<file path="config.mk">
export PLATFORM = ihp-sg13g2
export DESIGN_NAME = wb_master_core
export DESIGN_NICKNAME = d
export VERILOG_FILES = /design/src/rtl/wb_master_pkg.sv /design/src/rtl/wb_timeout_cnt.sv /design/src/rtl/wb_master_core.sv
export SDC_FILE = /design/constraint.sdc
export NUM_CORES = 1
export LEC_CHECK = 0
export BUFFER_PORTS_ARGS = -buffer_cell sg13g2_buf_4
export CAP_MARGIN = 25
export CORE_AREA = 20 20 118 193
export CTS_CLUSTER_SIZE = 4
export DETAILED_ROUTE_END_ITERATION = 16
export DIE_AREA = 0 0 138 213
export PLACE_DENSITY = 0.76
export SYNTH_ARGS = -nofsm -noshare
export SYNTH_HDL_FRONTEND = slang
export SYNTH_SLANG_ARGS = --single-unit
</file>
<file path="constraint.sdc">
create_clock -name clk -period 1.3 [get_ports clk]
set_clock_uncertainty 0.2 [all_clocks]
set_input_delay 0.26 -clock clk [delete_from_list [all_inputs] [get_ports clk]]
set_output_delay 0.26 -clock clk [all_outputs]
set_load 0.05 [all_outputs]
</file>
<file path="src/rtl/wb_master_pkg.sv">
// Shared types for the Wishbone classic single-transfer initiator.
// Holds FSM state encoding, default widths, command bundle and counter helper.
package wb_master_pkg;

  localparam int ADDR_W_DEF = 8;
  localparam int DATA_W_DEF = 32;
  localparam int SEL_WIDTH  = DATA_W_DEF / 8;
  localparam int CNT_WIDTH  = 8;

  typedef enum logic [1:0] {
    IDLE = 2'd0,
    BUS  = 2'd1,
    RESP = 2'd2
  } state_t;

  typedef struct packed {
    logic                  we;
    logic [ADDR_W_DEF-1:0] addr;
    logic [DATA_W_DEF-1:0] wdata;
    logic [SEL_WIDTH-1:0]  sel;
  } cmd_t;

  // Last counter value before a transfer is declared timed out.
  function automatic logic [CNT_WIDTH-1:0] cnt_limit(input int cycles);
    return CNT_WIDTH'(cycles - 1);
  endfunction

endpackage

</file>
<file path="src/rtl/wb_timeout_cnt.sv">
// Bus-phase watchdog: 8-bit clear/enable counter with expiry flag.
// Ports: clk, reset, clr_i, en_i in; expired_o high when count == LIMIT-1.
module wb_timeout_cnt
  import wb_master_pkg::*;
#(
  parameter int LIMIT = 16
) (
  input  logic clk,
  input  logic reset,
  input  logic clr_i,
  input  logic en_i,
  output logic expired_o
);

  localparam logic [CNT_WIDTH-1:0] LAST = cnt_limit(LIMIT);

  logic [CNT_WIDTH-1:0] cnt_q;
  logic [CNT_WIDTH-1:0] cnt_d;

  always_comb begin
    cnt_d = cnt_q;
    if (clr_i) begin
      cnt_d = '0;
    end else if (en_i) begin
      cnt_d = cnt_q + 1'b1;
    end
  end

  always_ff @(posedge clk) begin
    if (reset) begin
      cnt_q <= '0;
    end else begin
      cnt_q <= cnt_d;
    end
  end

  assign expired_o = (cnt_q == LAST);

endmodule

</file>
<file path="src/rtl/wb_master_core.sv">
// Wishbone B4 classic single-transfer initiator with ack/err/timeout.
// Ports: cmd_* request (valid/ready), rsp_* one-cycle result, wb_* bus.
module wb_master_core
  import wb_master_pkg::*;
#(
  parameter int ADDR_WIDTH     = 8,
  parameter int DATA_WIDTH     = 32,
  parameter int TIMEOUT_CYCLES = 16
) (
  input  logic                    clk,
  input  logic                    reset,
  input  logic                    cmd_valid,
  output logic                    cmd_ready,
  input  logic                    cmd_we,
  input  logic [ADDR_WIDTH-1:0]   cmd_addr,
  input  logic [DATA_WIDTH-1:0]   cmd_wdata,
  input  logic [DATA_WIDTH/8-1:0] cmd_sel,
  output logic                    rsp_valid,
  output logic [DATA_WIDTH-1:0]   rsp_rdata,
  output logic                    rsp_err,
  output logic                    rsp_timeout,
  output logic                    wb_cyc_o,
  output logic                    wb_stb_o,
  output logic                    wb_we_o,
  output logic [ADDR_WIDTH-1:0]   wb_adr_o,
  output logic [DATA_WIDTH-1:0]   wb_dat_o,
  output logic [DATA_WIDTH/8-1:0] wb_sel_o,
  input  logic [DATA_WIDTH-1:0]   wb_dat_i,
  input  logic                    wb_ack_i,
  input  logic                    wb_err_i
);

  localparam int SW = DATA_WIDTH / 8;

  typedef struct packed {
    logic                  we;
    logic [ADDR_WIDTH-1:0] addr;
    logic [DATA_WIDTH-1:0] wdata;
    logic [SW-1:0]         sel;
  } bus_cmd_t;

  state_t   state_q, state_d;
  bus_cmd_t cmd_q, cmd_d;
  logic     cyc_q, cyc_d;
  logic     rvld_q, rvld_d;
  logic     rerr_q, rerr_d;
  logic     rto_q, rto_d;
  logic [DATA_WIDTH-1:0] rdat_q, rdat_d;

  logic cnt_clr;
  logic cnt_en;
  logic expired;

  wb_timeout_cnt #(
    .LIMIT(TIMEOUT_CYCLES)
  ) u_tmo (
    .clk      (clk),
    .reset    (reset),
    .clr_i    (cnt_clr),
    .en_i     (cnt_en),
    .expired_o(expired)
  );

  always_comb begin
    state_d = state_q;
    cmd_d   = cmd_q;
    cyc_d   = cyc_q;
    rvld_d  = 1'b0;
    rerr_d  = 1'b0;
    rto_d   = 1'b0;
    rdat_d  = '0;
    cnt_clr = 1'b0;
    cnt_en  = 1'b0;
    unique case (state_q)
      IDLE: begin
        cnt_clr = 1'b1;
        if (cmd_valid) begin
          cmd_d.we    = cmd_we;
          cmd_d.addr  = cmd_addr;
          cmd_d.wdata = cmd_wdata;
          cmd_d.sel   = cmd_sel;
          cyc_d       = 1'b1;
          state_d     = BUS;
        end
      end
      BUS: begin
        cnt_en = 1'b1;
        // err beats ack, and either beats an expiring watchdog.
        if (wb_err_i || wb_ack_i || expired) begin
          cyc_d   = 1'b0;
          cmd_d   = '0;
          rvld_d  = 1'b1;
          state_d = RESP;
          if (wb_err_i) begin
            rerr_d = 1'b1;
          end else if (wb_ack_i) begin
            rdat_d = cmd_q.we ? '0 : wb_dat_i;
          end else begin
            rerr_d = 1'b1;
            rto_d  = 1'b1;
          end
        end
      end
      RESP: begin
        state_d = IDLE;
      end
      default: begin
        state_d = IDLE;
        cyc_d   = 1'b0;
        cmd_d   = '0;
      end
    endcase
  end

  always_ff @(posedge clk) begin
    if (reset) begin
      state_q <= IDLE;
      cmd_q   <= '0;
      cyc_q   <= 1'b0;
      rvld_q  <= 1'b0;
      rerr_q  <= 1'b0;
      rto_q   <= 1'b0;
      rdat_q  <= '0;
    end else begin
      state_q <= state_d;
      cmd_q   <= cmd_d;
      cyc_q   <= cyc_d;
      rvld_q  <= rvld_d;
      rerr_q  <= rerr_d;
      rto_q   <= rto_d;
      rdat_q  <= rdat_d;
    end
  end

  assign cmd_ready   = (state_q == IDLE);
  assign rsp_valid   = rvld_q;
  assign rsp_rdata   = rdat_q;
  assign rsp_err     = rerr_q;
  assign rsp_timeout = rto_q;
  assign wb_cyc_o    = cyc_q;
  assign wb_stb_o    = cyc_q;
  assign wb_we_o     = cmd_q.we;
  assign wb_adr_o    = cmd_q.addr;
  assign wb_dat_o    = cmd_q.wdata;
  assign wb_sel_o    = cmd_q.sel;

endmodule

</file>
==> metrics.md, run 1 <==
| Metric | Value |
|---|---|
| DR vias | `about 3800` |
| Die area | `~0.03 sq mm` |
| #FFs+latches synth | `91` |
| Final hold viol count | `0` |
| Post-DP Area | `roughly 0.011 sq mm` |
| TritonCTS clock tree | `done` |
| Final period util | `between 90% and 100%` |
| WP buf/inv | `5` |
| CP Capture Type | `flip-flop` |
| Crit path max fanout | `8` |
| Critical path cell sequence | `buf_4 -> dlygate4sd3_1 -> inv_1 -> nor4_2 -> buf_8 -> buf_2 -> and2_1` |
| Clock sinks | `91` |
| Slowest cell delay on critical path | `approximately 0.36 ns` |
| Syn Inst Count | `388` |
| Pwr Density | `approximately 600 mW/mm^2` |
| Routed len/inst | `roughly 26 microns` |
| Starting Density | `between 40 and 50%` |
| Hold crit path type | `in -> reg` |
| Final Util | `about three quarters` |
| Worst-Margin Slew | `between 0.15 and 0.2 ns` |
| Share of cells above drive strength 1 | `approximately 30%` |
| Area Overhead vs Synth | `69.56%` |
| Crit start category | `input pin` |
| Clock latency on the worst-skew pair | `roughly 0.30 ns` |
| Min cycle time layout | `roughly 1.3 ns` |
| DP HPWL | `roughly 14000 microns` |
| Max-fanout violation count | `1` |
| Vias per cell | `roughly 5.0` |
| Largest net degree at the start of global routing | `17` |
| Worst R2R Start | `u_tmo.cnt_q[4]` |
| Status | `finished with violations` |
| Initial DRC Count | `around 230` |
| Hold path start | `cmd_wdata[29]` |
| Maximum vdd drop | `0.006292 V` |
| Mean Syn Cell Area | `18.86 sq um` |
| F_max | `0.7945 GHz` |
| Worst Hold End | `wb_dat_o[29]` |
| Grt ovf | `0` |
| Die Y | `213 microns` |
| DRC viols | `0` |
| Critical path's top delay family | `buffers and inverters` |
| # rows | `45` |
| Fin area | `between 0.01 and 0.015 sq mm` |
| CTS max path bufs | `2` |
| Clk slew on worst S/H paths | `~0.030 ns` |
| Crit-path slowest cell | `dlygate4sd3_1` |
| Main flop type after synthesis | `dfrbpq_1` |
| Fin nets | `around 830` |
| RSZ-0062 raised after global routing | `true` |
| Initial antenna violation count | `0` |
| DRT antenna net count | `0` |
| H-tree levels | `4` |
| Dpl cells | `between 600 and 700` |
| Post-route worst setup slack | `roughly 0.041 ns` |
| Final std cells w/o fill | `about 750` |
| CTS root buffer | `buf_8` |
| First-pass iteration count of the detailed router | `4` |
| Worst Setup SP | `wb_ack_i` |
| Hold Crit Depth | `4` |
| Most common cell after layout, fill and taps aside | `buf_4` |
| Worst rel slew slack | `92.46%` |
| WL final | `19670 microns` |
| Reg2reg end | `wb_dat_o[21]` |
| Fin. max-slew vios | `0` |
| N_taps | `0` |
| Pre-CTS WS | `-0.1625 ns` |
| Width of the die | `138 microns` |
| Sequential area share after synthesis | `approximately three fifths` |
| Arrival time at the worst endpoint | `approximately 1.2 ns` |
| Reported max-cap violation count | `0` |
| Count of unique library cells instantiated by Yosys | `30` |
| I/O pin count | `approximately 170` |
| Most frequent cells in the layout | `buf_4 (169), nand2_1 (94), tiehi (91)` |
| FF-to-FF setup slack | `roughly 0.060 ns` |
| I/O Buffers | `164` |
| # diodes | `0` |
| Yosys warning count | `1` |
| Failing checks | `fanout limit` |
| RePlAce Congestion | `about 0.6` |
| Inserted Clock Buffers | `17` |
| CP required | `approximately 1.3 ns` |
| Overall routing resource usage | `under 10%` |
| Final Setup Violations | `0` |
| Crit Path Class | `in -> reg` |
| P_leak | `between 300 and 400 nW` |
| First-pass GRT wire length | `about 30000 microns` |
| Vias in the first global route | `around 3900` |
| FF-to-FF path depth | `6` |
| Std-Cell Core Area | `about 0.017 sq mm` |
| Post-Syn Area | `~0.0073 sq mm` |
==> cells by family after synthesis <==
kind of cell | synth area share, %
other cells | 0.09916
flops | 60.91
xor+xnor | 0.7933
buf+inv | 4.859
compound gates | 14.53
mux | 0.4958
simple gates | 18.32
==> tightest hold or removal path: cells and delay by family <==
family,cells,cell delay (ns)
compound gates,2,0.12
buf+inv,1,0.06
simple gates,1,0.03
==> area by class of cell <==
cell class,count,area [sq um]
clock buffers,17,749.3
clock inverters,5,27.22
fillers,646,4164
inverters,2,10.89
multi-input cells,268,2502
flip-flops and latches,91,4467
tie cells,91,660.4
repair buffers,280,3993
==> Yosys cell counts (all sizes together) (2+ instances only) <==
library cell | instances | share of area (%)
or2 | 3 | 0.42
o21ai | 2 | 0.25
inv | 2 | 0.15
buf | 26 | 4.7
dfrbpq | 91 | 61
a21oi | 48 | 6.0
nor2 | 14 | 1.4
nand2 | 95 | 9.5
xor2 | 4 | 0.79
nor2b | 2 | 0.25
a21o | 45 | 7.8
nor4 | 2 | 0.59
nand3 | 5 | 0.62
a22oi | 3 | 0.44
and2 | 33 | 4.1
mux2 | 2 | 0.50
nand2b | 5 | 0.62
==> per-layer routing <==
layer	GRT usage [%]	vias up	wire (microns)	part of all wire, %
Metal5	0	-	35	0.18
Metal4	0.3861	3	500	2.5
Metal3	13.47	85	8007	41
Metal2	25.40	1673	11120	57
Metal1	-	1997	-	-
==> how the worst max path moves through the flow <==
stage,slack [ns],endpoint,depth (start not counted)
after global placement,-0.14,wb_dat_o[29],7
after detailed placement,-0.16,wb_dat_o[2],7
final,0.04,rsp_rdata[15],7
after global routing,-0.01,wb_dat_o[20],6
after floorplan,0.06,rsp_rdata[10],5
after CTS,0.003,cmd_ready,3
==> what timing repair did <==
item,CTS,global route
endpoints found under the hold margin,47,1
gates resized for setup,6,13
setup endpoints to repair,23,26
setup buffers,0,8
pin swaps,0,6
hold buffers,48,1
==> sequential cells by signal, summed over array words and instances, names as in the netlist <==
name,flops
rsp_rdata,32
wb_dat_o,32
u_tmo.cnt_q,8
wb_adr_o,8
wb_sel_o,4
state_q,2
rsp_err,1
rsp_timeout,1
rsp_valid,1
wb_cyc_o,1
wb_we_o,1
==> through the flow <==
step	power, mW	hold slack, ns	TNS [ns]
after floorplan	4.332	0.1127	0
after detailed placement	4.693	0.1197	-5.001
final	7.508	0.01130	0
after global routing	7.725	0.003164	-0.08545
after CTS	7.509	0.002165	0
after global placement	4.679	0.1143	-4.386
==> report_power, final <==
part | switching [mW] | internal [mW]
clock | 0.863 | 1.85
combinational | 0.408 | 0.414
sequential | 0.0543 | 3.92
No activity file was read; power rests on OpenSTA's default activity.
==> inputs of run 2 (changes only) <==
==> constraint.sdc (replaced) <==
create_clock -name clk -period 1.3 [get_ports clk]
set_clock_uncertainty 0.2 [all_clocks]
set_input_delay 0.26 -clock clk [delete_from_list [all_inputs] [get_ports clk]]
set_output_delay 0.26 -clock clk [all_outputs]
set_load 0.01 [all_outputs]
==> run 2 against run 1 <==
The run still ends with fanout limit unresolved. Sequential share of layout area is 0.83 points higher. Worst setup slack worse by 0.0034 ns. Wire length is 3.0% lower. Highest routed layer is now Metal4.
==> metrics.md, run 2 (synthesized netlist as in run 1, its figures left out) <==
| Metric | Value |
|---|---|
| First-pass GRT wire length | `29010 microns (was 29510 microns)` |
| Final period util | `97.08% (was 96.82%)` |
| Post-route worst setup slack | `0.03791 ns (was 0.04131 ns)` |
| CP required | `1.28 ns (was 1.27 ns)` |
| Clock sinks | `91 (unchanged)` |
| Crit path max fanout | `8 (unchanged)` |
| Slowest cell delay on critical path | `0.19 ns (was 0.36 ns)` |
| Clk slew on worst S/H paths | `0.03 ns (about the same)` |
| Worst rel slew slack | `91.15% (was 92.46%)` |
| Fin. max-slew vios | `0 (unchanged)` |
| Status | `finished with violations (unchanged)` |
| RePlAce Congestion | `0.6077 (was 0.6078)` |
| Setup TNS | `0 ns (unchanged)` |
| Reg2reg end | `wb_dat_o[30] (was wb_dat_o[21])` |
| CTS max path bufs | `2 (unchanged)` |
| Die Y | `213 microns (unchanged)` |
| Overall routing resource usage | `9.200% (was 9.414%)` |
| CTS root buffer | `buf_8 (unchanged)` |
| Area Overhead vs Synth | `65.59% (was 69.56%)` |
| Worst-Margin Slew | `0.2220 ns (was 0.1890 ns)` |
| CP Depth | `6 (was 7)` |
| Clock latency on the worst-skew pair | `0.30 ns (about the same)` |
| Min cycle time layout | `1.262 ns (was 1.259 ns)` |
| Initial antenna violation count | `0 (unchanged)` |
| Grt ovf | `0 (unchanged)` |
| Most common cell after layout, fill and taps aside | `buf_4 (unchanged)` |
| First-pass iteration count of the detailed router | `4 (unchanged)` |
| FF-to-FF setup slack | `0.04 ns (was 0.06 ns)` |
| RSZ-0062 raised after global routing | `true (unchanged)` |
| Reported max-cap violation count | `0 (unchanged)` |
| DRC viols | `0 (unchanged)` |
| Most frequent cells in the layout | `buf_4 (170), nand2_1 (94), tiehi (91) (was buf_4 (169), nand2_1 (94), tiehi (91))` |
| Final std cells w/o fill | `737 (was 754)` |
| Hold crit path type | `in -> reg (unchanged)` |
| Std-Cell Core Area | `0.01657 sq mm (unchanged)` |
| Largest net degree at the start of global routing | `17 (unchanged)` |
| Vias in the first global route | `3806 (was 3874)` |
| Pre-CTS WS | `-0.1489 ns (was -0.1625 ns)` |
| DR vias | `3703 (was 3758)` |
| I/O pin count | `165 (unchanged)` |
| FF-to-FF path depth | `6 (unchanged)` |
| Failing checks | `fanout limit (unchanged)` |
| Max-fanout violation count | `1 (unchanged)` |
| Final Setup Violations | `0 (unchanged)` |
| DRT antenna net count | `0 (unchanged)` |
| FILL cells | `674 (was 646)` |
| Crit start category | `flip-flop (was input pin)` |
| WL final | `19080 microns (was 19670 microns)` |
| Crit-path slowest cell | `dfrbpq_1 (was dlygate4sd3_1)` |
| Routed len/inst | `25.89 microns (was 26.08 microns)` |
| DP HPWL | `14270 microns (was 14460 microns)` |
| Fin nets | `816 (was 833)` |
| Critical Path End | `wb_dat_o[30] (was rsp_rdata[15])` |
| F_max | `0.7923 GHz (was 0.7945 GHz)` |
| Vias per cell | `5.024 (was 4.984)` |
| H-tree levels | `4 (unchanged)` |
| Initial DRC Count | `174 (was 225)` |
| Final hold viol count | `0 (unchanged)` |
| I/O Buffers | `164 (unchanged)` |
| Maximum vdd drop | `0.01020 V (was 0.006292 V)` |
| N_taps | `0 (unchanged)` |
| Starting Density | `44.16% (unchanged)` |
| Final Total Pwr | `7.322 mW (was 7.508 mW)` |
| P_leak | `404.1 nW (was 396.0 nW)` |
| Inserted Clock Buffers | `17 (unchanged)` |
| Critical path's top delay family | `simple AND/OR/NAND/NOR gates (was buffers and inverters)` |
| CP Capture Type | `flip-flop (unchanged)` |
| Share of cells above drive strength 1 | `29.72% (was 29.71%)` |
| Hold path start | `cmd_wdata[23] (was cmd_wdata[29])` |
| Worst R2R Start | `u_tmo.cnt_q[4] (unchanged)` |
| Crit Path Class | `reg -> reg (was in -> reg)` |
| Worst Setup SP | `u_tmo.cnt_q[4] (was wb_ack_i)` |
| Dpl cells | `674 (was 675)` |
| Arrival time at the worst endpoint | `1.24 ns (was 1.23 ns)` |
| Pwr Density | `604.1 mW/mm^2 (was 604.9 mW/mm^2)` |
| Final Util | `73.13% (was 74.88%)` |
| WP buf/inv | `2 (was 5)` |
| # diodes | `0 (unchanged)` |
| TritonCTS clock tree | `done (unchanged)` |
| Die area | `0.02939 sq mm (unchanged)` |
| # rows | `45 (unchanged)` |
| Critical path cell sequence | `nor4_2 -> a21oi_2 -> and3_2 -> buf_8 -> buf_1 -> a21o_1 (was buf_4 -> dlygate4sd3_1 -> inv_1 -> nor4_2 -> buf_8 -> buf_2 -> and2_1)` |
| Width of the die | `138 microns (unchanged)` |
-- run 2: where the power goes --
| part | switching [mW] | internal [mW] |
|---|---|---|
| clock | 0.859 | 1.85 |
| combinational | 0.261 | 0.382 |
| sequential | 0.0529 | 3.92 |
| total | 1.17 | 6.15 |
-- run 2: worst min-delay path, stage by stage --
cell and delay (ns):
buf_4 0.06, nand2_1 0.03, a21oi_1 0.05, a21o_1 0.07
-- run 2: cell type report --
cell class,count,area (sq um),area share [%]
tie,91,660.4,5.449
timing repair buffer,263,3707,30.58
sequential,91,4463,36.83
clock inverter,5,27.22,0.2246
inverter,2,10.89,0.08982
clock buffer,17,749.3,6.183
multi-input combinational,268,2502,20.64
-- run 2: per-layer routing --
metal | wire [microns] | global-route usage, % | up-vias
Metal4 | 456 | 0.2735 | 0
Metal3 | 7867 | 13.00 | 75
Metal2 | 10760 | 25.16 | 1667
Metal5 | 0 | 0 | -
Metal1 | - | - | 1961
-- run 2: worst min path at each step --
stage / end / depth (start not counted) / slack, ns
final: wb_dat_o[23] / 4 / 0.01
after global routing: wb_adr_o[4] / 4 / 0.002
after global placement: wb_adr_o[4] / 1 / 0.11
after CTS: wb_dat_o[23] / 4 / 0.0008
after detailed placement: wb_dat_o[4] / 1 / 0.11
after floorplan: wb_cyc_o / 2 / 0.11
-- run 2: repair_timing --
item,in CTS,in global routing
pin swaps,0,3
hold endpoints to repair,39,0
hold buffers,39,0
resized for setup,6,5
setup buffers,0,2
endpoints found under the setup margin,22,31
-- run 2: per-stage QoR --
| step | hold WS [ns] | cell area, sq um |
|---|---|---|
| 2_1_floorplan | 0.1103 | 7972 |
| 5_1_grt | 0.001719 | 12120 |
| 4_1_cts | 0.0007641 | 12050 |
| 6_report | 0.01438 | 12120 |
| 3_3_place_gp | 0.1139 | 10620 |
| 3_5_place_dp | 0.1149 | 10620 |
==> inputs of run 3 (changes only) <==
CORE_AREA = 18 18 116 191   (was 20 20 118 193)
DIE_AREA = 0 0 134 209   (was 0 0 138 213)
==> run 3 against run 2 <==
The run still ends with fanout limit unresolved. Fmax up 1.8%. Global-route usage increased by 0.33 points. Worst setup slack improved by 0.023 ns. Register-to-register slack improved by 0.02 ns. Non-clock buffer count up 8. Via count increased by 4.8%. Highest routed layer is now Metal5.
==> metrics.md, run 3 (synthesized netlist as in run 1, its figures left out) <==
| Metric | Value |
|---|---|
| Share of cells above drive strength 1 | `31.14% (was 29.72%)` |
| Clock latency on the worst-skew pair | `0.29 ns (was 0.30 ns)` |
| Std-Cell Core Area | `0.01657 sq mm (unchanged)` |
| Final Setup Violations | `0 (unchanged)` |
| Hold path start | `cmd_wdata[21] (was cmd_wdata[23])` |
| Vias in the first global route | `3893 (was 3806)` |
| Die Y | `209 microns (was 213 microns)` |
| # diodes | `0 (unchanged)` |
| Largest net degree at the start of global routing | `17 (unchanged)` |
| Setup TNS | `0 ns (unchanged)` |
| Vias per cell | `5.209 (was 5.024)` |
| CP Capture Type | `flip-flop (unchanged)` |
| Fin. max-slew vios | `0 (unchanged)` |
| Routed len/inst | `26.52 microns (was 25.89 microns)` |
| Metal4 routed WL | `631 microns (was 456 microns)` |
| FF-to-FF path depth | `6 (unchanged)` |
| RePlAce Congestion | `0.5629 (was 0.6077)` |
| Dpl cells | `671 (was 674)` |
| DRC viols | `0 (unchanged)` |
| DP HPWL | `13950 microns (was 14270 microns)` |
| P_leak | `394.9 nW (was 404.1 nW)` |
| Clock sinks | `91 (unchanged)` |
| Starting Density | `44.16% (unchanged)` |
| Reg2reg end | `wb_dat_o[13] (was wb_dat_o[30])` |
| FF/Latch Area | `0.004469 sq mm (was 0.004463 sq mm)` |
| I/O Buffers | `164 (unchanged)` |
| Worst-Margin Slew | `0.1731 ns (was 0.2220 ns)` |
| H-tree levels | `4 (unchanged)` |
| Maximum vdd drop | `0.007886 V (was 0.01020 V)` |
| Clk slew on worst S/H paths | `0.03 ns (about the same)` |
| Crit Path Class | `reg -> reg (unchanged)` |
| Grt ovf | `0 (unchanged)` |
| DR vias | `3881 (was 3703)` |
| Area Overhead vs Synth | `68.10% (was 65.59%)` |
| FF-to-FF setup slack | `0.06 ns (was 0.04 ns)` |
| Crit start category | `flip-flop (unchanged)` |
| Worst Setup SP | `u_tmo.cnt_q[5] (was u_tmo.cnt_q[4])` |
| Worst Hold End | `wb_dat_o[21] (was wb_dat_o[23])` |
| N_taps | `0 (unchanged)` |
| FILL cells | `687 (was 674)` |
| Arrival time at the worst endpoint | `1.22 ns (was 1.24 ns)` |
| Hold Crit Depth | `4 (unchanged)` |
| CTS max path bufs | `2 (unchanged)` |
| Overall routing resource usage | `9.532% (was 9.200%)` |
| Min cycle time layout | `1.239 ns (was 1.262 ns)` |
| Status | `finished with violations (unchanged)` |
| Crit path max fanout | `8 (unchanged)` |
| TritonCTS clock tree | `done (unchanged)` |
| Width of the die | `134 microns (was 138 microns)` |
| Hold crit path type | `in -> reg (unchanged)` |
| Most frequent cells in the layout | `buf_4 (173), nand2_1 (94), tiehi (91) (was buf_4 (170), nand2_1 (94), tiehi (91))` |
| Failing checks | `fanout limit (unchanged)` |
| Pwr Density | `600.4 mW/mm^2 (was 604.1 mW/mm^2)` |
| F_max | `0.8070 GHz (was 0.7923 GHz)` |
| Inserted Clock Buffers | `17 (unchanged)` |
| DRT antenna net count | `0 (unchanged)` |
| First-pass GRT wire length | `29070 microns (was 29010 microns)` |
| Final period util | `95.32% (was 97.08%)` |
| Most common cell after layout, fill and taps aside | `buf_4 (unchanged)` |
| Metal3 wire length | `8340 microns (was 7867 microns)` |
| Initial antenna violation count | `0 (unchanged)` |
| Area of the multi-input gates | `0.002507 sq mm (was 0.002502 sq mm)` |
| Worst R2R Start | `u_tmo.cnt_q[5] (was u_tmo.cnt_q[4])` |
| Final hold viol count | `0 (unchanged)` |
| First-pass iteration count of the detailed router | `5 (was 4)` |
| Highest metal used | `Metal5 (was Metal4)` |
| Die area | `0.02801 sq mm (was 0.02939 sq mm)` |
| Final std cells w/o fill | `745 (was 737)` |
| Reported max-cap violation count | `0 (unchanged)` |
| # rows | `45 (unchanged)` |
| CP required | `1.28 ns (about the same)` |
| Initial DRC Count | `217 (was 174)` |
| Max-fanout violation count | `1 (unchanged)` |
| WL final | `19760 microns (was 19080 microns)` |
| Fin nets | `824 (was 816)` |
| Metal2 wire length | `10770 microns (was 10760 microns)` |
| Worst rel slew slack | `93.10% (was 91.15%)` |
| I/O pin count | `165 (unchanged)` |
| CTS root buffer | `buf_8 (unchanged)` |
[run 3: final cells by class]
type | count | share of cell area, %
Sequential cell | 91 | 36.32
Timing Repair Buffer | 271 | 31.53
Multi-Input combinational cell | 268 | 20.38
Clock buffer | 17 | 6.091
Tie cell | 91 | 5.368
Clock inverter | 5 | 0.2212
Inverter | 2 | 0.08848
[run 3: per-stage QoR]
step	util (%)	cell area, sq um	hold slack [ns]	setup slack, ns	total power [mW]
2_1_floorplan	-	7972	0.1103	0.06070	4.191
3_3_place_gp	64.36	10670	0.1123	-0.01274	4.543
3_5_place_dp	64.44	10680	0.1148	-0.1272	4.555
4_1_cts	73.34	12160	0.0002909	0.002169	7.357
5_1_grt	74.23	12300	0.002498	-0.0002637	7.578
6_report	74.23	12300	0.01346	0.06078	7.387
[run 3: metal layers]
metal	vias up	GRT usage, %
Metal1	1985	-
Metal4	4	0.5203
Metal2	1784	24.93
Metal5	-	0
Metal3	108	13.87
[run 3: report_power, final]
group / total, mW / switching [mW] / internal [mW]
Sequential: 3.97 / 0.0520 / 3.92
Clock: 2.75 / 0.895 / 1.85
Combinational: 0.671 / 0.268 / 0.403
[run 3: how the worst max path moves through the flow]
| stage | to | slack (ns) | cells after the start |
|---|---|---|---|
| after floorplan | rsp_rdata[10] | 0.06 | 5 |
| after global placement | wb_dat_o[26] | -0.01 | 7 |
| after detailed placement | rsp_rdata[20] | -0.13 | 8 |
| after CTS | cmd_ready | 0.002 | 3 |
| after global routing | rsp_rdata[10] | -0.0003 | 7 |
| final | wb_dat_o[13] | 0.06 | 6 |
[run 3: what timing repair did]
item                       4_1_cts  5_1_grt
hold endpoints to repair        42        6
setup buffers                    0        4
hold buffers                    42        6
gates resized for setup          5        9
pin swaps                        0        6
setup endpoints to repair        9       53
[run 3: worst max-delay path: stages (launching register included)]
cell and delay, ns:
dfrbpq_1 0.20, nor4_2 0.18, a21oi_2 0.10, and3_2 0.12, buf_8 0.10, buf_8 0.09
a21o_1 0.13
